### src/rtl/play_sequencer_pkg.sv
// Shared types and constants for the play-mode song sequencer.
package play_sequencer_pkg;

    localparam int CNT_W_DEF  = 8;
    localparam int OCT_W_DEF  = 3;
    localparam int NOTE_W_DEF = 3;
    localparam int LEN_W_DEF  = 3;
    localparam int TICK_W_DEF = 27;

    // Length codes 4 and above all mean a sixteenth note.
    localparam int MAX_LEN_SHIFT = 4;

    localparam logic [1:0] MOD_HALF   = 2'b10;
    localparam logic [1:0] MOD_DOUBLE = 2'b11;

    typedef enum logic [2:0] {
        S_IDLE,
        S_COUNTDOWN,
        S_FETCH,
        S_PLAY,
        S_GAP,
        S_PAUSED,
        S_DONE
    } seq_state_t;

endpackage

### src/rtl/seq_duration_calc.sv
// Combinational note duration: whole-note ticks scaled by length code and speed mode,
// saturating on half time and never returning zero.
module seq_duration_calc
    import play_sequencer_pkg::*;
#(
    parameter int LEN_W  = LEN_W_DEF,
    parameter int TICK_W = TICK_W_DEF
) (
    input  logic [TICK_W-1:0] full_note,
    input  logic [LEN_W-1:0]  length,
    input  logic [1:0]        mode,
    output logic [TICK_W-1:0] duration
);

    logic [TICK_W-1:0] base;
    logic [TICK_W-1:0] scaled;

    always_comb begin
        if (32'(length) >= MAX_LEN_SHIFT) begin
            base = full_note >> MAX_LEN_SHIFT;
        end else begin
            base = full_note >> length;
        end

        scaled = base;
        if (mode == MOD_HALF) begin
            scaled = base[TICK_W-1] ? '1 : (base << 1);
        end else if (mode == MOD_DOUBLE) begin
            scaled = base >> 1;
        end

        duration = (scaled == '0) ? TICK_W'(1) : scaled;
    end

endmodule

### src/rtl/play_sequencer.sv
// Play-mode sequencer: countdown, fetch each note over req/ack, sound it, then a silent gap.
// Define SEQ_LOOP_EN to restart from note 0 at song end and expose loop_pulse instead of done.
//
// state       | meaning
// ------------+--------------------------------------------------------
// S_IDLE      | waiting for start
// S_COUNTDOWN | counting beats before the first note
// S_FETCH     | rd_req high, waiting for rd_ack for note idx
// S_PLAY      | goal note sounding for its duration
// S_GAP       | silent gap after a note
// S_PAUSED    | frozen; ret_state and cnt hold where to resume
// S_DONE      | song finished, goal fields hold the last note
module play_sequencer
    import play_sequencer_pkg::*;
#(
    parameter int CNT_W           = CNT_W_DEF,
    parameter int OCT_W           = OCT_W_DEF,
    parameter int NOTE_W          = NOTE_W_DEF,
    parameter int LEN_W           = LEN_W_DEF,
    parameter int TICK_W          = TICK_W_DEF,
    parameter int GAP_TICKS       = 1000000,
    parameter int COUNTDOWN_BEATS = 4
) (
    input  logic              clk,
    input  logic              rst_n,
    input  logic              start,
    input  logic              pause,
    input  logic              abort,
    input  logic [1:0]        mod,
    input  logic [TICK_W-1:0] full_note,
    input  logic [CNT_W-1:0]  track_len,
    output logic              rd_req,
    output logic [CNT_W-1:0]  rd_addr,
    input  logic              rd_ack,
    input  logic [OCT_W-1:0]  rd_octave,
    input  logic [NOTE_W-1:0] rd_note,
    input  logic [LEN_W-1:0]  rd_length,
    output logic [OCT_W-1:0]  goal_octave,
    output logic [NOTE_W-1:0] goal_note,
    output logic [LEN_W-1:0]  goal_length,
    output logic              goal_valid,
    output logic              note_over,
    output logic [CNT_W-1:0]  idx,
    output logic              busy,
    output logic              done
`ifdef SEQ_LOOP_EN
    ,
    output logic              loop_pulse
`endif
);

    seq_state_t        state, next_state, ret_state, eff_state;
    logic [TICK_W-1:0] cnt;
    logic [TICK_W-1:0] full_note_q;
    logic [1:0]        mod_q;
    logic [OCT_W-1:0]  oct_q;
    logic [NOTE_W-1:0] note_q;
    logic [LEN_W-1:0]  len_q;
    logic [TICK_W-1:0] note_ticks;
    logic [TICK_W-1:0] countdown_ticks;
    logic              cnt_tc;
    logic              last_note;
    logic              hold;

    seq_duration_calc #(
        .LEN_W  (LEN_W),
        .TICK_W (TICK_W)
    ) u_duration (
        .full_note (full_note_q),
        .length    (rd_length),
        .mode      (mod_q),
        .duration  (note_ticks)
    );

    // Resuming from PAUSED acts as the stored state in the same cycle, so no tick is lost.
    assign eff_state       = (state == S_PAUSED && !pause) ? ret_state : state;
    assign hold            = pause && (eff_state inside {S_COUNTDOWN, S_PLAY, S_GAP});
    assign cnt_tc          = (cnt <= TICK_W'(1));
    assign last_note       = ({1'b0, idx} + 1'b1) >= {1'b0, track_len};
    assign countdown_ticks = TICK_W'(COUNTDOWN_BEATS) * (full_note >> 2);

    always_ff @(posedge clk or negedge rst_n) begin
        if (!rst_n) begin
            state <= S_IDLE;
        end else begin
            state <= next_state;
        end
    end

    always_comb begin
        next_state = state;
        if (abort) begin
            next_state = S_IDLE;
        end else if (hold) begin
            next_state = S_PAUSED;
        end else begin
            case (eff_state)
                S_IDLE, S_DONE: if (start) next_state = S_COUNTDOWN;
                S_COUNTDOWN: begin
                    if (cnt_tc) begin
`ifdef SEQ_LOOP_EN
                        next_state = (track_len == '0) ? S_IDLE : S_FETCH;
`else
                        next_state = (track_len == '0) ? S_DONE : S_FETCH;
`endif
                    end
                end
                S_FETCH: if (rd_ack) next_state = S_PLAY;
                S_PLAY:  if (cnt_tc) next_state = S_GAP;
                S_GAP: begin
                    if (cnt_tc) begin
`ifdef SEQ_LOOP_EN
                        next_state = S_FETCH;
`else
                        next_state = last_note ? S_DONE : S_FETCH;
`endif
                    end
                end
                default: next_state = state;
            endcase
        end
    end

    always_ff @(posedge clk or negedge rst_n) begin
        if (!rst_n) begin
            cnt         <= '0;
            idx         <= '0;
            mod_q       <= '0;
            full_note_q <= '0;
            ret_state   <= S_IDLE;
            oct_q       <= '0;
            note_q      <= '0;
            len_q       <= '0;
        end else if (abort) begin
            cnt <= '0;
            idx <= '0;
        end else if (hold) begin
            ret_state <= eff_state;
        end else begin
            case (eff_state)
                S_IDLE, S_DONE: begin
                    if (start) begin
                        mod_q       <= mod;
                        full_note_q <= full_note;
                        cnt         <= countdown_ticks;
                        idx         <= '0;
                    end
                end
                S_COUNTDOWN: if (!cnt_tc) cnt <= cnt - 1'b1;
                S_FETCH: begin
                    if (rd_ack) begin
                        oct_q  <= rd_octave;
                        note_q <= rd_note;
                        len_q  <= rd_length;
                        cnt    <= note_ticks;
                    end
                end
                S_PLAY: cnt <= cnt_tc ? TICK_W'(GAP_TICKS) : cnt - 1'b1;
                S_GAP: begin
                    if (!cnt_tc) begin
                        cnt <= cnt - 1'b1;
                    end else if (!last_note) begin
                        idx <= idx + 1'b1;
                    end
`ifdef SEQ_LOOP_EN
                    else begin
                        idx <= '0;
                    end
`endif
                end
                default: ;
            endcase
        end
    end

    always_comb begin
        rd_req     = (state == S_FETCH);
        goal_valid = (eff_state == S_PLAY) && !pause && !abort;
        note_over  = goal_valid && cnt_tc;
        busy       = !(state inside {S_IDLE, S_DONE});
        done       = (state == S_DONE);
    end

`ifdef SEQ_LOOP_EN
    assign loop_pulse = (eff_state == S_GAP) && !pause && !abort && cnt_tc && last_note;
`endif

    assign rd_addr     = idx;
    assign goal_octave = oct_q;
    assign goal_note   = note_q;
    assign goal_length = len_q;

endmodule
### config.mk
export PLATFORM = asap7
export DESIGN_NAME = play_sequencer
export DESIGN_NICKNAME = d
export VERILOG_FILES = /design/src/rtl/play_sequencer_pkg.sv /design/src/rtl/seq_duration_calc.sv /design/src/rtl/play_sequencer.sv
export SDC_FILE = /design/constraint.sdc
export NUM_CORES = 1
export LEC_CHECK = 0
export ABC_CLOCK_PERIOD_IN_PS = 1230
export BUFFER_PORTS_ARGS = -buffer_cell BUFx2_ASAP7_75t_R
export CAP_MARGIN = 40
export CORE_MARGIN = 1.2
export CORE_UTILIZATION = 60
export CORNER = TC
export CTS_BUF_LIST = BUFx8_ASAP7_75t_R
export DETAILED_ROUTE_END_ITERATION = 16
export GPL_TIMING_DRIVEN = 0
export PLACE_DENSITY = 0.88
export SLEW_MARGIN = 10
export SYNTH_ARGS = -nofsm -noshare
export SYNTH_HDL_FRONTEND = slang
export SYNTH_SLANG_ARGS = --single-unit
### constraint.sdc
# times in ps, capacitances in fF
create_clock -name clk -period 1230 [get_ports clk]
set_clock_uncertainty 5 [all_clocks]
set_input_delay 61.5 -clock clk [delete_from_list [all_inputs] [get_ports clk]]
set_output_delay 61.5 -clock clk [all_outputs]
set_load 2 [all_outputs]
### asap7_excerpts/config.mk
# From asap7/config.mk (excerpt)
# A value set with ?= is a default, which the design's own settings replace.
export DONT_USE_CELLS          = *x1p*_ASAP7* *xp*_ASAP7*
export DONT_USE_CELLS          += SDF* ICG*
export IO_PLACER_H             ?= M4
export IO_PLACER_V             ?= M5
export PLACE_DENSITY ?= 0.60
export MIN_ROUTING_LAYER       ?= M2
export MIN_CLK_ROUTING_LAYER   ?= M4
export MAX_ROUTING_LAYER       ?= M7
### asap7_excerpts/tech.lef
# From asap7/lef/asap7_tech_1x_201209.lef (excerpt)
LAYER M1
  TYPE ROUTING ;
  DIRECTION VERTICAL ;
  PITCH 0.036 ;
  WIDTH 0.018 ;
END M1
LAYER M2
  TYPE ROUTING ;
  DIRECTION HORIZONTAL ;
  WIDTH 0.018 ;
  PITCH 0.045 0.036 ;
END M2
LAYER M3
  TYPE ROUTING ;
  DIRECTION VERTICAL ;
  PITCH 0.036 ;
  WIDTH 0.018 ;
END M3
LAYER M4
  TYPE ROUTING ;
  DIRECTION HORIZONTAL ;
  PITCH 0.048 ;
  WIDTH 0.024 ;
END M4
LAYER M5
  TYPE ROUTING ;
  DIRECTION VERTICAL ;
  PITCH 0.048 ;
  WIDTH 0.024 ;
END M5
LAYER M6
  TYPE ROUTING ;
  DIRECTION HORIZONTAL ;
  PITCH 0.064 ;
  WIDTH 0.032 ;
END M6
LAYER M7
  TYPE ROUTING ;
  DIRECTION VERTICAL ;
  PITCH 0.064 ;
  WIDTH 0.032 ;
  TYPE ROUTING ;
  DIRECTION VERTICAL ;
END M7
# From asap7/lef/asap7sc7p5t_28_R_1x_220121a.lef (excerpt)
SITE asap7sc7p5t
  CLASS CORE ;
  SIZE 0.054 BY 0.270 ;
END asap7sc7p5t
### asap7_excerpts/setRC.tcl
# From asap7/setRC.tcl (excerpt)
# Resistance in kohm and capacitance in fF, per um of wire. Final timing uses extracted values instead.
set_layer_rc -layer M2 -resistance 4.62311E-02 -capacitance 1.84542E-01
set_layer_rc -layer M3 -resistance 3.63251E-02 -capacitance 1.53955E-01
set_layer_rc -layer M4 -resistance 2.03083E-02 -capacitance 1.89434E-01
set_layer_rc -layer M5 -resistance 1.93005E-02 -capacitance 1.71593E-01
set_layer_rc -layer M6 -resistance 1.18619E-02 -capacitance 1.76146E-01
set_layer_rc -layer M7 -resistance 1.25311E-02 -capacitance 1.47030E-01
set_wire_rc -signal -resistance 3.23151E-02 -capacitance 1.73323E-01
set_wire_rc -clock -resistance 5.13971E-02 -capacitance 1.44549E-01
### asap7_excerpts/cells.lib
/* Parts of the Liberty data used for synthesis and timing (excerpt, values as in the source).
   Cells: for some kinds of gate, the type with the most instances after synthesis (run 1). Some
   cells of the worst setup path after layout (run 1) are included. Some of that path's arcs have
   their delay table, in full. The other tables are samples, cut to their first index points. All
   files have the units and conditions of the first. Everything else is left out. */
/* asap7/lib/NLDM/asap7sc7p5t_AO_RVT_TT_nldm_211120.lib.gz */
library (asap7sc7p5t_AO_RVT_TT_nldm_211120) {
  delay_model : table_lookup;
  capacitive_load_unit (1,ff);
  leakage_power_unit : "1pW";
  time_unit : "1ps";
  voltage_unit : "1V";
  input_threshold_pct_fall : 50;
  input_threshold_pct_rise : 50;
  nom_temperature : 25;
  nom_voltage : 0.7;
  output_threshold_pct_fall : 50;
  output_threshold_pct_rise : 50;
  slew_lower_threshold_pct_fall : 10;
  slew_lower_threshold_pct_rise : 10;
  slew_upper_threshold_pct_fall : 90;
  slew_upper_threshold_pct_rise : 90;
  operating_conditions (PVT_0P7V_25C) {
    process : 1;
    temperature : 25;
    voltage : 0.7;
  }
  cell (AO21x1_ASAP7_75t_R) {
    area : 0.08748;
    leakage_power () {
      value : 121.333;
    }
    pin (Y) {
      direction : output;
      function : "(A1 * A2) + (B)";
    }
    pin (A1) {
      direction : input;
      capacitance : 0.556025;
      rise_capacitance : 0.556025;
      fall_capacitance : 0.547479;
    }
    pin (A2) {
      direction : input;
      capacitance : 0.57002;
      rise_capacitance : 0.57002;
      fall_capacitance : 0.56961;
    }
    pin (B) {
      direction : input;
      capacitance : 0.570737;
      rise_capacitance : 0.56451;
      fall_capacitance : 0.570737;
    }
  }
}
/* asap7/lib/NLDM/asap7sc7p5t_INVBUF_RVT_TT_nldm_220122.lib.gz */
library (asap7sc7p5t_INVBUF_RVT_TT_nldm_211120) {
  lu_table_template (delay_template_7x7_x1) {
    variable_1 : input_net_transition;
    variable_2 : total_output_net_capacitance;
  }
  cell (BUFx2_ASAP7_75t_R) {
    area : 0.0729;
    pin (Y) {
      direction : output;
      function : "A";
      timing () {
        related_pin : "A";
        timing_sense : positive_unate;
        timing_type : combinational;
        cell_rise (delay_template_7x7_x1) {
          index_1 ("5, 10, 20, 40, 80, 160, 320");
          index_2 ("1.44, 2.88, 5.76, 11.52, 23.04, 46.08, 92.16");
          values ( \
            "17.1391, 20.4947, 26.5415, 38.1179, 60.9729, 106.576, 197.685", \
            "18.9382, 22.2233, 28.3809, 39.8884, 62.7182, 108.327, 199.436", \
            "22.2077, 25.515, 31.5351, 43.0399, 65.9169, 111.526, 202.637", \
            "27.6291, 31.04, 37.1229, 48.6769, 71.4952, 117.088, 208.215", \
            "34.9755, 38.488, 44.615, 56.2311, 79.1033, 124.755, 215.846", \
            "44.65, 48.4698, 54.6971, 66.3408, 89.2373, 135.164, 226.117", \
            "56.8816, 61.3067, 67.9985, 79.7046, 102.412, 148.057, 239.265" \
          );
        }
      }
    }
    pin (A) {
      direction : input;
      capacitance : 0.534279;
      rise_capacitance : 0.534279;
      fall_capacitance : 0.53423;
    }
  }
  cell (INVx1_ASAP7_75t_R) {
    area : 0.04374;
    leakage_power () {
      value : 51.1588;
    }
    pin (Y) {
      direction : output;
      function : "!A";
      timing () {
        related_pin : "A";
        timing_sense : negative_unate;
        timing_type : combinational;
        cell_rise (delay_template_7x7_x1) {
          index_1 ("5, 10, 20, 40, 80, 160, 320");
          index_2 ("0.72, 1.44, 2.88, 5.76, 11.52, 23.04, 46.08");
          values ( \
            "6.90715, 9.84125, 15.5755, 26.9756, 49.6911, 95.0852, 185.841", \
            "8.69936, 11.6159, 17.3129, 28.738, 51.4415, 96.774, 187.526", \
            "11.5932, 15.2686, 21.1646, 32.4575, 55.0418, 100.506, 191.151", \
            "15.6899, 20.6986, 28.2361, 39.9619, 62.513, 107.798, 198.791", \
            "21.0838, 28.1233, 38.7407, 54.3196, 77.9532, 123.03, 213.516", \
            "28.5652, 38.3047, 53.061, 74.7708, 106.1, 154.007, 243.749", \
            "38.8422, 52.0426, 72.259, 102.852, 146.785, 210.057, 305.864" \
          );
        }
      }
    }
    pin (A) {
      direction : input;
      capacitance : 0.619928;
      rise_capacitance : 0.619928;
      fall_capacitance : 0.619647;
    }
  }
}
/* asap7/lib/NLDM/asap7sc7p5t_OA_RVT_TT_nldm_211120.lib.gz */
library (asap7sc7p5t_OA_RVT_TT_nldm_211120) {
  power_lut_template (power_template_7x7_x1) {
    variable_1 : input_transition_time;
    variable_2 : total_output_net_capacitance;
  }
  cell (OA21x2_ASAP7_75t_R) {
    area : 0.10206;
    leakage_power () {
      value : 177.822;
    }
    pin (Y) {
      direction : output;
      function : "(A1 * B) + (A2 * B)";
      internal_power () {
        related_pin : "B";
        when : "(!A1 * A2)";
        rise_power (power_template_7x7_x1) {
          index_1 ("5, 10");
          index_2 ("1.44, 2.88");
          values ( \
            "0.171632, 0.179926", \
            "0.167973, 0.176017" \
          );
        }
      }
    }
    pin (A1) {
      direction : input;
      capacitance : 0.554684;
      rise_capacitance : 0.547145;
      fall_capacitance : 0.554684;
    }
    pin (A2) {
      direction : input;
      capacitance : 0.584891;
      rise_capacitance : 0.583924;
      fall_capacitance : 0.584891;
    }
    pin (B) {
      direction : input;
      capacitance : 0.572654;
      rise_capacitance : 0.572654;
      fall_capacitance : 0.565111;
    }
  }
}
/* asap7/lib/NLDM/asap7sc7p5t_SEQ_RVT_TT_nldm_220123.lib */
library (asap7sc7p5t_SEQ_RVT_TT_nldm_220123) {
  power_lut_template (passive_power_template_7x1) {
    variable_1 : input_transition_time;
  }
  cell (DFFASRHQNx1_ASAP7_75t_R) {
    area : 0.37908;
    leakage_power () {
      value : 288.555;
    }
    pin (QN) {
      direction : output;
      function : "IQN";
    }
    pin (CLK) {
      direction : input;
      capacitance : 0.462899;
      rise_capacitance : 0.462899;
      fall_capacitance : 0.461096;
      internal_power () {
        when : "(!D * !RESETN * !SETN * !QN)";
        rise_power (passive_power_template_7x1) {
          index_1 ("5, 10");
          values ( \
            "0.267014, 0.264108" \
          );
        }
      }
    }
    pin (D) {
      direction : input;
      capacitance : 0.561679;
      rise_capacitance : 0.561679;
      fall_capacitance : 0.558755;
    }
    pin (RESETN) {
      direction : input;
      capacitance : 0.73979;
      rise_capacitance : 0.73979;
      fall_capacitance : 0.737324;
    }
    pin (SETN) {
      direction : input;
      capacitance : 1.07945;
      rise_capacitance : 1.07724;
      fall_capacitance : 1.07945;
    }
    ff (IQN,IQNN) {
      clear : "!SETN";
      clocked_on : "CLK";
      next_state : "!D";
      preset : "!RESETN";
    }
  }
}
/* asap7/lib/NLDM/asap7sc7p5t_SIMPLE_RVT_TT_nldm_211120.lib.gz */
library (asap7sc7p5t_SIMPLE_RVT_TT_nldm_211120) {
  cell (NAND2x1_ASAP7_75t_R) {
    area : 0.08748;
    leakage_power () {
      value : 91.2355;
    }
    pin (Y) {
      direction : output;
      function : "(!A) + (!B)";
    }
    pin (A) {
      direction : input;
      capacitance : 0.990183;
      rise_capacitance : 0.990183;
      fall_capacitance : 0.953971;
    }
    pin (B) {
      direction : input;
      capacitance : 0.990331;
      rise_capacitance : 0.988843;
      fall_capacitance : 0.990331;
    }
  }
}
# After elaboration in Yosys (flattened, before gate mapping)
# Index checks and enable logic that the tools add are counted.
[classes]
magnitude_cmp = 3
n_addsub = 3
reduce_logical = 25
muxes = 29
n_eq_ne = 21
n_shift = 1
bitwise_logic = 2
[op_table]
columns = ["cell", "count"]
rows = [
  ["27-bit 2-to-1 mux", 11],
  ["27-bit case mux with 4 select lines", 1],
  ["8-bit 2-to-1 mux", 5],
  ["3-bit 2-to-1 mux", 10],
  ["27-bit by 1-bit <= comparator with 1-bit output (second input constant)", 1],
  ["27-bit zero test", 1],
  ["27-bit by 3-bit >> shifter with 27-bit output", 1],
  ["27-bit by 1-bit subtractor with 27-bit output (second input constant)", 1],
  ["4-bit != test (second input constant)", 5],
  ["8-bit case mux with 2 select lines", 1],
  ["3-bit != test (second input constant)", 5],
  ["3-bit case mux with 5 select lines", 1],
  ["3-bit equality test (second input constant)", 4],
  ["5-bit AND reduction", 2],
  ["8-bit by 1-bit adder with 9-bit output (second input constant)", 1],
  ["3-bit by 2-bit equality test with 1-bit output (second input constant)", 3],
  ["9-bit by 8-bit >= comparator with 1-bit output", 1],
  ["8-bit by 1-bit adder with 8-bit output (second input constant)", 1],
  ["8-bit zero test", 1],
  ["4-bit AND reduction", 2],
  ["7-bit nonzero test", 1],
  ["3-bit zero test", 2],
  ["6-bit AND reduction", 1],
  ["3-bit nonzero test", 2],
  ["11 further kinds", 20],
]
[word_totals]
word_cells = 93
regBits = 79
in_bits = 52
output_inout_bits = 30

# Longest topological paths before layout
# Gate-level depths: netlist (run 1).
[logic_depth]
depth_word = 10
ltp_mapped = 12
mapped_depth_nobuf = 9

# Modules after synthesis
# Synthesis (run 1) repeated with hierarchy kept, for this count alone.
[hier_totals]
cells_unflattened = 796
hier_area_um2 = 101.491
[modules_own_cells]
columns = ["mod", "area_per_inst_um2", "n_inst", "cells_each", "seq_area_each_um2"]
rows = [
  ["play_sequencer", 75.291, 1, 543, 29.947],
  ["seq_duration_calc", 26.200, 1, 253, 0.000],
]

# Worst setup path after synthesis (run 1)
# No wires, ideal clock.
[synth_timing]
path_kind = "flip-flop to flip-flop"
from = "register idx[1]"
to = "register idx[5]"
stages_incl_launch_ff = 12
period_less_slack_ps = 408.8
slack_ps = 821.2
path_buffers = 2
t_required_ps = 1196.6
arrival_time_ps = 375.4
cell_sequence = "DFFASRHQNx1 -> OR5x1 -> BUFx2 -> NOR2x1 -> AND2x2 -> FAx1 -> OAI21x1 -> INVx1 -> AOI21x1 -> OR3x1 -> BUFx2 -> OAI22x1"
[synth_via]
elab_chain_cells = 6
elab_cells_between_ends = 10
cone_classes = "add/sub: 2; order compare: 1; eq/ne: 1; mux: 5; reduce/logical: 1"
[synth_rtl]
columns = ["element", "line_no", "rtl"]
rows = [
  ["from (decl)", "play_sequencer.sv:43", "output logic [CNT_W-1:0] idx,"],
  ["from (signal assigned)", "play_sequencer.sv:163", "idx <= idx + 1'b1;"],
  ["parallel branches: the longest is 6 deep, another holds 8-bit by 1-bit adder with 9-bit output", "n/a", ""],
]
# Several ways; the timed one is not identified. The select of a mux whose other input is x is not followed.
# A chain may end at the register's enable or synchronous reset.

# Worst setup path after layout (run 1)
[layout_timing]
from = "register cnt[0]"
to = "output port note_over"
[layout_via]
elab_chain_cells = 2
[layout_rtl]
columns = ["element", "line_no", "rtl"]
rows = [
  ["from (decl)", "play_sequencer.sv:53", "logic [TICK_W-1:0] cnt;"],
  ["from (signal assigned)", "play_sequencer.sv:145", "cnt <= countdown_ticks;"],
  ["from (signal assigned)", "play_sequencer.sv:149", "S_COUNTDOWN: if (!cnt_tc) cnt <= cnt - 1'b1;"],
  ["from (signal assigned)", "play_sequencer.sv:155", "cnt <= note_ticks;"],
  ["27-bit by 1-bit <= comparator with 1-bit output", "play_sequencer.sv:78", "assign cnt_tc = (cnt <= TICK_W'(1));"],
  ["1-bit logical AND", "play_sequencer.sv:179", "note_over = goal_valid && cnt_tc;"],
  ["to (decl)", "play_sequencer.sv:42", "output logic note_over,"],
]
# No other way between the ends.

# Cells and area after synthesis (run 1), for the excerpt's cell types
[synth_cell_usage]
columns = ["lib_cell", "count", "area_um2"]
rows = [
  ["DFFASRHQNx1", 79, 29.947],
  ["AO21x1", 68, 5.949],
  ["OA21x2", 61, 6.226],
  ["INVx1", 57, 2.493],
  ["NAND2x1", 54, 4.724],
  ["BUFx2", 48, 3.499],
  ["other types (39)", 348, 41.990],
  ["all cells", 715, 94.828],
]

# Slew, load and delay along the final worst setup path (run 1)
# With extracted wires. A load is pins plus wire; the timer also models wire resistance, so a delay can differ from the table's value at that load.
[layout_launch]
path_kind = "flip-flop to output port"
launch_clk_at_ps = 54.2
[layout_arcs]
columns = ["lib_cell", "arc", "edge_in_out", "wire_delay_in_ps", "input_transition_ps", "fanout", "output_load_fF", "cell_delay_ps", "out_arrival_ps"]
rows = [
  ["DFFASRHQNx1", "CLK to QN", "rise to rise", 0.0, 16.0, 6, 4.83, 78.0, 132.3],
  ["AND4x1", "A to Y", "rise to rise", 0.5, 58.1, 6, 4.49, 56.6, 189.4],
  ["AND2x2", "A to Y", "rise to rise", 0.2, 48.9, 10, 7.33, 41.2, 230.9],
  ["OA211x2", "A1 to Y", "rise to rise", 0.6, 38.7, 2, 1.22, 35.2, 266.7],
  ["AND2x2", "B to Y", "rise to rise", 0.1, 13.6, 5, 4.65, 29.4, 296.1],
  ["NAND2x1", "B to Y", "rise to fall", 0.6, 26.8, 7, 5.27, 26.1, 322.9],
  ["OR3x1", "C to Y", "fall to fall", 0.3, 40.0, 1, 1.02, 36.3, 359.5],
  ["INVx1", "A to Y", "fall to rise", 0.1, 14.4, 1, 0.63, 9.5, 369.2],
  ["BUFx2", "A to Y", "rise to rise", 0.1, 10.1, 1, 2.35, 20.9, 390.2],
]
[layout_capture]
arrival_time_ps = 390.4
t_required_ps = 1163.5
slack_ps = 773.1

==> run_results.csv, run 1 <==
group,metric,value,unit
run_status,status,"complete, no violations",
place,io_buffer_count,79,
cts,cts_buffers,9,
cts,postCtsSetupRepairBufs,0,
routing,drtIter0Drc,301,
synthesis,synth_area_per_cell,0.133,um^2
synthesis,ys_seq_area_frac,0.316,
critical_path,path_class,"register to output port",
die,dieWidth,15.0,um
timing,tns,0,ps
global_route,grt_max_degree,32,
die,ios,82,
critical_path,reg2reg_slack,795,ps
synthesis,synth_area_leaders,"DFFASRHQNx1, OA21x2, AO21x1",
global_route,track_usage,0.125,
final_layout,n_antenna_cell,0,
timing,hold_violations,0,
power_and_ir_drop,p_leak,80.1,nW
final_layout,synthToLayoutAreaGrowth,15.4,%
global_route,grt_pass1_vias,7086,
place,dpl.hpwl,1830,um
cts,path_clk_slew,17,ps
routing,wl_per_cell,2.40,um
synthesis,netlist_area,94.8,um^2
cts,clock-root-buffer,"BUFx8",
routing,drc_errors,0,
critical_path,worstPathRequired,1164,ps
power_and_ir_drop,p_per_area,5360,mW/mm^2
cts,clock_sinks,79,
routing,ant_nets,0,
routing,via_count,8179,
timing,whs,3.05,ps
critical_path,reg2reg_from,"idx[1]",
routing,wl,2360,um
routing,post_drt_via_cell_ratio,8.33,
job,cap_violations,0,
die,core_area,156,um^2
synthesis,synth_cells,715,
synthesis,synth_cell_types,45,
timing,setup_viol,0,
timing,post-route-period-util,0.371,
routing,wl_m3,1160,um
critical_path,cpMostUsedCell,"AND2x2",
hold_path,min_path_type,"input pin to async pin",
routing,wl_m2,746,um
timing,slew_viol_final,0,
critical_path,cp-start-kind,"register",
critical_path,cp-end-kind,"output port",
final_layout,final_layout_size_suffix_gt1_frac,0.410,
cts,hold_buffers,0,
final_layout,final_net_count,938,
die,die_y,15.0,um
critical_path,crit_arrival,390,ps
cts,post_cts_resized,0,
die,row_count,46,
synthesis,yosys_warnings,1,
die,initial_core_util,0.609,
place,place.gp.congestion,0.631,
critical_path,crit_slowest_cell,"DFFASRHQNx1",
cts,clock_latency,56,ps
global_route,grt_pass1_wl,3650,um
power_and_ir_drop,power,0.000586,W
cts,cts_buffer_depth,2,
final_layout,nFillCells,838,
timing,grt_setup_unrepaired,"no",
critical_path,crit_fanout,10,
synthesis,yosys.area.top_type_share,0.316,
cts,cts_tree,"built",
die,die_area,224,um^2
synthesis,ys_seq_elements,79,
timing,layout_min_cycle_time,457,ps
power_and_ir_drop,vdd.ir_drop.worst,1.31,mV
critical_path,cpPeakStageDelay,78,ps
global_route,grt.overflow.total,0,
critical_path,cp-startpoint,"cnt[0]",
timing,clock.fmax,2.19,GHz
critical_path,path_cells,"AND4x1, AND2x2, OA211x2, AND2x2, NAND2x1, OR3x1, INVx1, BUFx2",
routing,firstDrtPassIters,4,
cts,htreeDepth,3,
timing,maxSlewHeadroom,0.732,
timing,worst_pin_slew,85.8,ps
synthesis,synth_top_area_cell,"DFFASRHQNx1",
routing,routed-wl-m4,385,um
## worst paths after layout
kind,to,cells past startpoint
min reg2reg,cnt[23],1
min,goal_octave[2],1
max reg2reg,idx[7],11
max,note_over,8
max in group asynchronous,cnt[4],2
min in group clk,goal_octave[2],2
## registers in the layout, indices dropped and copies added (netlist names)
name	cells
state	3
goal_note	3
mod_q	2
idx	8
ret_state	3
goal_length	3
goal_octave	3
cnt	27
full_note_q	27
## layer usage
layer,share of wire,vias up,track usage
M1,-,2929,-
M2,0.32,4388,0.297
M3,0.49,784,0.250
M4,0.16,76,0.0299
M5,0.028,2,0.0296
M6,0,0,0
M7,0,-,0
## power by group
| group | switching, W | leakage, nW | total [W] | internal, W |
|---|---|---|---|---|
| Combinational | 0.000189 | 63.9 | 0.000375 | 0.000186 |
| Sequential | 0.0000383 | 13.5 | 0.000155 | 0.000117 |
| Clock | 0.0000287 | 2.66 | 0.0000557 | 0.0000269 |
| Total | 0.000256 | 80.1 | 0.000586 | 0.000329 |
## critical path, delay by kind of cell (launching register included)
kind / cells / cell delay (ps)
AND/OR/NAND/NOR: 5 / 190
flip-flops: 1 / 78
AO/OA/AOI/OAI: 1 / 35
buffers and inverters: 2 / 30
## cell type report
| cell class | instances | area (um^2) | share of cell area |
|---|---|---|---|
| buffer | 60 | 4.84 | 0.0442 |
| clock buffer | 9 | 1.57 | 0.0144 |
| clock inverter | 7 | 0.496 | 0.00453 |
| inverter | 57 | 2.49 | 0.0228 |
| multi-input combinational | 518 | 57.5 | 0.526 |
| sequential | 79 | 29.9 | 0.274 |
| tap | 92 | 2.68 | 0.0245 |
| tie | 79 | 3.46 | 0.0316 |
| timing repair buffer | 81 | 6.42 | 0.0586 |
## layout by cell type (no fill, tap or decap), drive strengths merged, types with 2 or more instances in the layout
master	instances
BUF	150
DFFASRHQN	79
TIEHI	79
AO21	69
INV	64
OA21	61
NAND2	55
AND2	51
OAI22	26
NOR2	23
AND3	23
AO222	23
OA211	20
AOI21	20
OA222	19
AND4	16
OR3	15
AO32	14
OAI21	12
XNOR2	11
OR2	11
AOI22	9
OR4	7
AO22	5
AO221	5
AOI211	4
AND5	4
OR5	3
XOR2	2
OA22	2
MAJ	2
## logic make-up (layout without fill, tap and decap cells)
kind of cell,count (synthesis),count (layout),share of synthesized area
xor gates and xnor gates,13,13,0.0220
and+or+nand+nor,208,208,0.201
adders and majority gates,3,3,0.00492
AOI/OAI and AO/OA,294,294,0.378
DFF,79,79,0.316
other,1,79,0.000461
buffers and inverters,117,214,0.0773
## synthesized netlist by cell type, drive strengths merged
| master | count |
|---|---|
| BUF | 60 |
| AO21 | 69 |
| AOI221 | 1 |
| AND3 | 23 |
| AO221 | 5 |
| AO31 | 1 |
| OA221 | 1 |
| AOI211 | 4 |
| OA222 | 19 |
| AO32 | 14 |
| OR4 | 7 |
| DFFASRHQN | 79 |
| OR2 | 11 |
| AND4 | 16 |
| AOI21 | 20 |
| XOR2 | 2 |
| AO22 | 5 |
| AO33 | 1 |
| OAI21 | 12 |
| FA | 1 |
| AND5 | 4 |
| NOR2 | 23 |
| AND2 | 51 |
| AO222 | 23 |
| OA22 | 2 |
| OA21 | 61 |
| OA211 | 20 |
| NAND2 | 55 |
| XNOR2 | 11 |
| TIEHI | 1 |
| OR3 | 15 |
| MAJ | 2 |
| OR5 | 3 |
| INV | 57 |
| AO211 | 1 |
| OAI22 | 26 |
| AOI22 | 9 |
## stage by stage
step,setup slack [ps],util,instance area [um^2],instances
floorplan,821,-,98.2,793
global placement,798,0.686,107,964
detailed placement,793,0.690,107,966
CTS,776,0.703,109,982
global route,767,0.703,109,982
finish,773,0.703,109,982
(Power assumes the default switching activity.)
==> inputs of run 2 (changes only) <==
--- a/config.mk
+++ b/config.mk
@@ -5,7 +5,7 @@
 export SDC_FILE = /design/constraint.sdc
 export NUM_CORES = 1
 export LEC_CHECK = 0
-export ABC_CLOCK_PERIOD_IN_PS = 1230
+export ABC_CLOCK_PERIOD_IN_PS = 477
 export BUFFER_PORTS_ARGS = -buffer_cell BUFx2_ASAP7_75t_R
 export CAP_MARGIN = 40
 export CORE_MARGIN = 1.2
==> constraint.sdc (replaced) <==
# times in ps, capacitances in fF
create_clock -name clk -period 477 [get_ports clk]
set_clock_uncertainty 5 [all_clocks]
set_input_delay 23.85 -clock clk [delete_from_list [all_inputs] [get_ports clk]]
set_output_delay 23.85 -clock clk [all_outputs]
set_load 2 [all_outputs]
==> run_results.csv, run 2 (same netlist as run 1, synthesis figures left out) <==
group,metric,value,unit
critical_path,reg2reg_slack,43,ps
final_layout,final_net_count,979,
power_and_ir_drop,p_leak,82.9,nW
final_layout,final_layout_size_suffix_gt1_frac,0.436,
timing,grt_setup_unrepaired,"no",
timing,worst_pin_slew,96.3,ps
place,place.gp.congestion,0.631,
cts,hold_buffers,41,
critical_path,cp-endpoint,"idx[7]",
die,core_area,156,um^2
critical_path,r2r_end,"idx[7]",
routing,wl_m3,1200,um
timing,layout_min_cycle_time,434,ps
cts,clock_latency,56,ps
routing,ant_nets,0,
routing,via_count,8395,
place,io_buffer_count,79,
critical_path,critPathBufInv,3,
global_route,grt_pass1_vias,7268,
cts,cts_buffer_depth,2,
critical_path,cp-end-kind,"register",
final_layout,final_common_cell,"BUFx2",
critical_path,cpMostUsedCell,"BUFx2",
critical_path,rr_worst_depth,11,
cts,path_clk_slew,17,ps
global_route,track_usage,0.128,
critical_path,cpPeakStageDelay,83,ps
critical_path,crit_arrival,465,ps
run_status,status,"complete, no violations",
global_route,grt_pass1_wl,3750,um
timing,setup_viol,0,
timing,hold_violations,0,
cts,cts_buffers,9,
die,ios,82,
cts,clock-root-buffer,"BUFx8",
cts,htreeDepth,3,
power_and_ir_drop,vdd.ir_drop.worst,3.32,mV
timing,tns,0,ps
routing,wl,2410,um
final_layout,reg_top3,"cnt x27, full_note_q x27, idx x8",
die,row_count,46,
hold_path,min_path_type,"input pin to register",
critical_path,path_class,"register to register",
timing,clock.fmax,2.30,GHz
critical_path,path_cells,"OR5x1, BUFx2, NOR2x1, AND2x2, FAx1, OAI21x1, INVx1, AOI21x1, OR3x1, BUFx2, OAI22x1",
global_route,grt.overflow.total,0,
critical_path,cp-startpoint,"idx[1]",
global_route,grt_max_degree,32,
die,initial_core_util,0.609,
place,dpl.hpwl,1830,um
routing,wl_per_cell,2.35,um
die,dieWidth,15.0,um
final_layout,utilization,0.722,
critical_path,path_delay_family,"simple AND/OR/NAND/NOR gates",
routing,post_drt_via_cell_ratio,8.21,
critical_path,reg2reg_from,"idx[1]",
timing,post-route-period-util,0.910,
final_layout,n_antenna_cell,0,
routing,firstDrtPassIters,4,
routing,drtIter0Drc,292,
critical_path,cp-start-kind,"register",
critical_path,crit_fanout,10,
timing,slew_viol_final,0,
die,die_y,15.0,um
critical_path,crit_slowest_cell,"DFFASRHQNx1",
cts,cts_tree,"built",
final_layout,final_cell_mix,"BUFx2, DFFASRHQNx1, TIEHIx1, AO21x1, OA21x2",
critical_path,worstPathRequired,508,ps
die,die_area,224,um^2
final_layout,nFillCells,803,
routing,routed-wl-m4,392,um
routing,wl_m2,755,um
cts,post_cts_resized,0,
routing,routed.top_layer,"M5",
cts,postCtsSetupRepairBufs,0,
final_layout,synthToLayoutAreaGrowth,18.5,%
routing,drc_errors,0,
cts,clock_sinks,79,
critical_path,cp.depth,11,
power_and_ir_drop,p_per_area,13500,mW/mm^2
job,cap_violations,0,
timing,maxSlewHeadroom,0.699,
-- run 2: cell count changes in the layout (fill, tap and decap cells not counted) --
cell   before  now
BUFx2     126  167
-- run 2: final cells by class --
cell class | instances | area [um^2] | share of cell area
clock inverter | 7 | 0.496 | 0.00441
buffer | 60 | 4.84 | 0.0431
tie | 79 | 3.46 | 0.0307
multi-input combinational | 518 | 57.5 | 0.512
inverter | 57 | 2.49 | 0.0222
sequential | 79 | 29.9 | 0.266
timing repair buffer | 122 | 9.40 | 0.0837
clock buffer | 9 | 1.57 | 0.0140
tap | 92 | 2.68 | 0.0239
-- run 2: worst min path at each step --
| stage | start | end | cells after the start |
|---|---|---|---|
| after floorplan | rst_n | cnt[0] | 0 |
| after global placement | rd_octave[2] | goal_octave[2] | 2 |
| after detailed placement | rst_n | goal_octave[2] | 1 |
| after CTS | rd_octave[1] | goal_octave[1] | 3 |
| after global routing | rd_octave[1] | goal_octave[1] | 3 |
| final | rd_octave[1] | goal_octave[1] | 3 |
-- run 2: per-layer routing --
metal / vias up / GRT usage
M7: - / 0
M6: 0 / 0
M5: 0 / 0.0270
M4: 80 / 0.0287
M3: 846 / 0.262
M2: 4458 / 0.305
M1: 3011 / -
-- run 2: through the flow --
stage | power (W) | worst slack, ps | hold slack (ps) | area (um^2) | std cells
floorplan | 0.00121 | 68.2 | -2.31 | 98.2 | 793
global placement | 0.00134 | 44.6 | 43.6 | 107 | 964
detailed placement | 0.00135 | 40.4 | 29.6 | 107 | 966
CTS | 0.00150 | 41.3 | 1.08 | 112 | 1023
global route | 0.00156 | 24.2 | 0.0634 | 112 | 1023
finish | 0.00152 | 42.9 | 1.41 | 112 | 1023
-- run 2: report_power, final --
part | total (W) | internal (W) | switching, W
combinational | 0.000974 | 0.000483 | 0.000491
sequential | 0.000400 | 0.000301 | 0.0000993
clock | 0.000144 | 0.0000695 | 0.0000746
-- run 2: worst register-to-register path: stages, from the launching register on --
cell and delay (ps):
DFFASRHQNx1 83, OR5x1 54, BUFx2 35, NOR2x1 26, AND2x2 29, FAx1 51, OAI21x1 18, INVx1 18
AOI21x1 17, OR3x1 31, BUFx2 30, OAI22x1 20
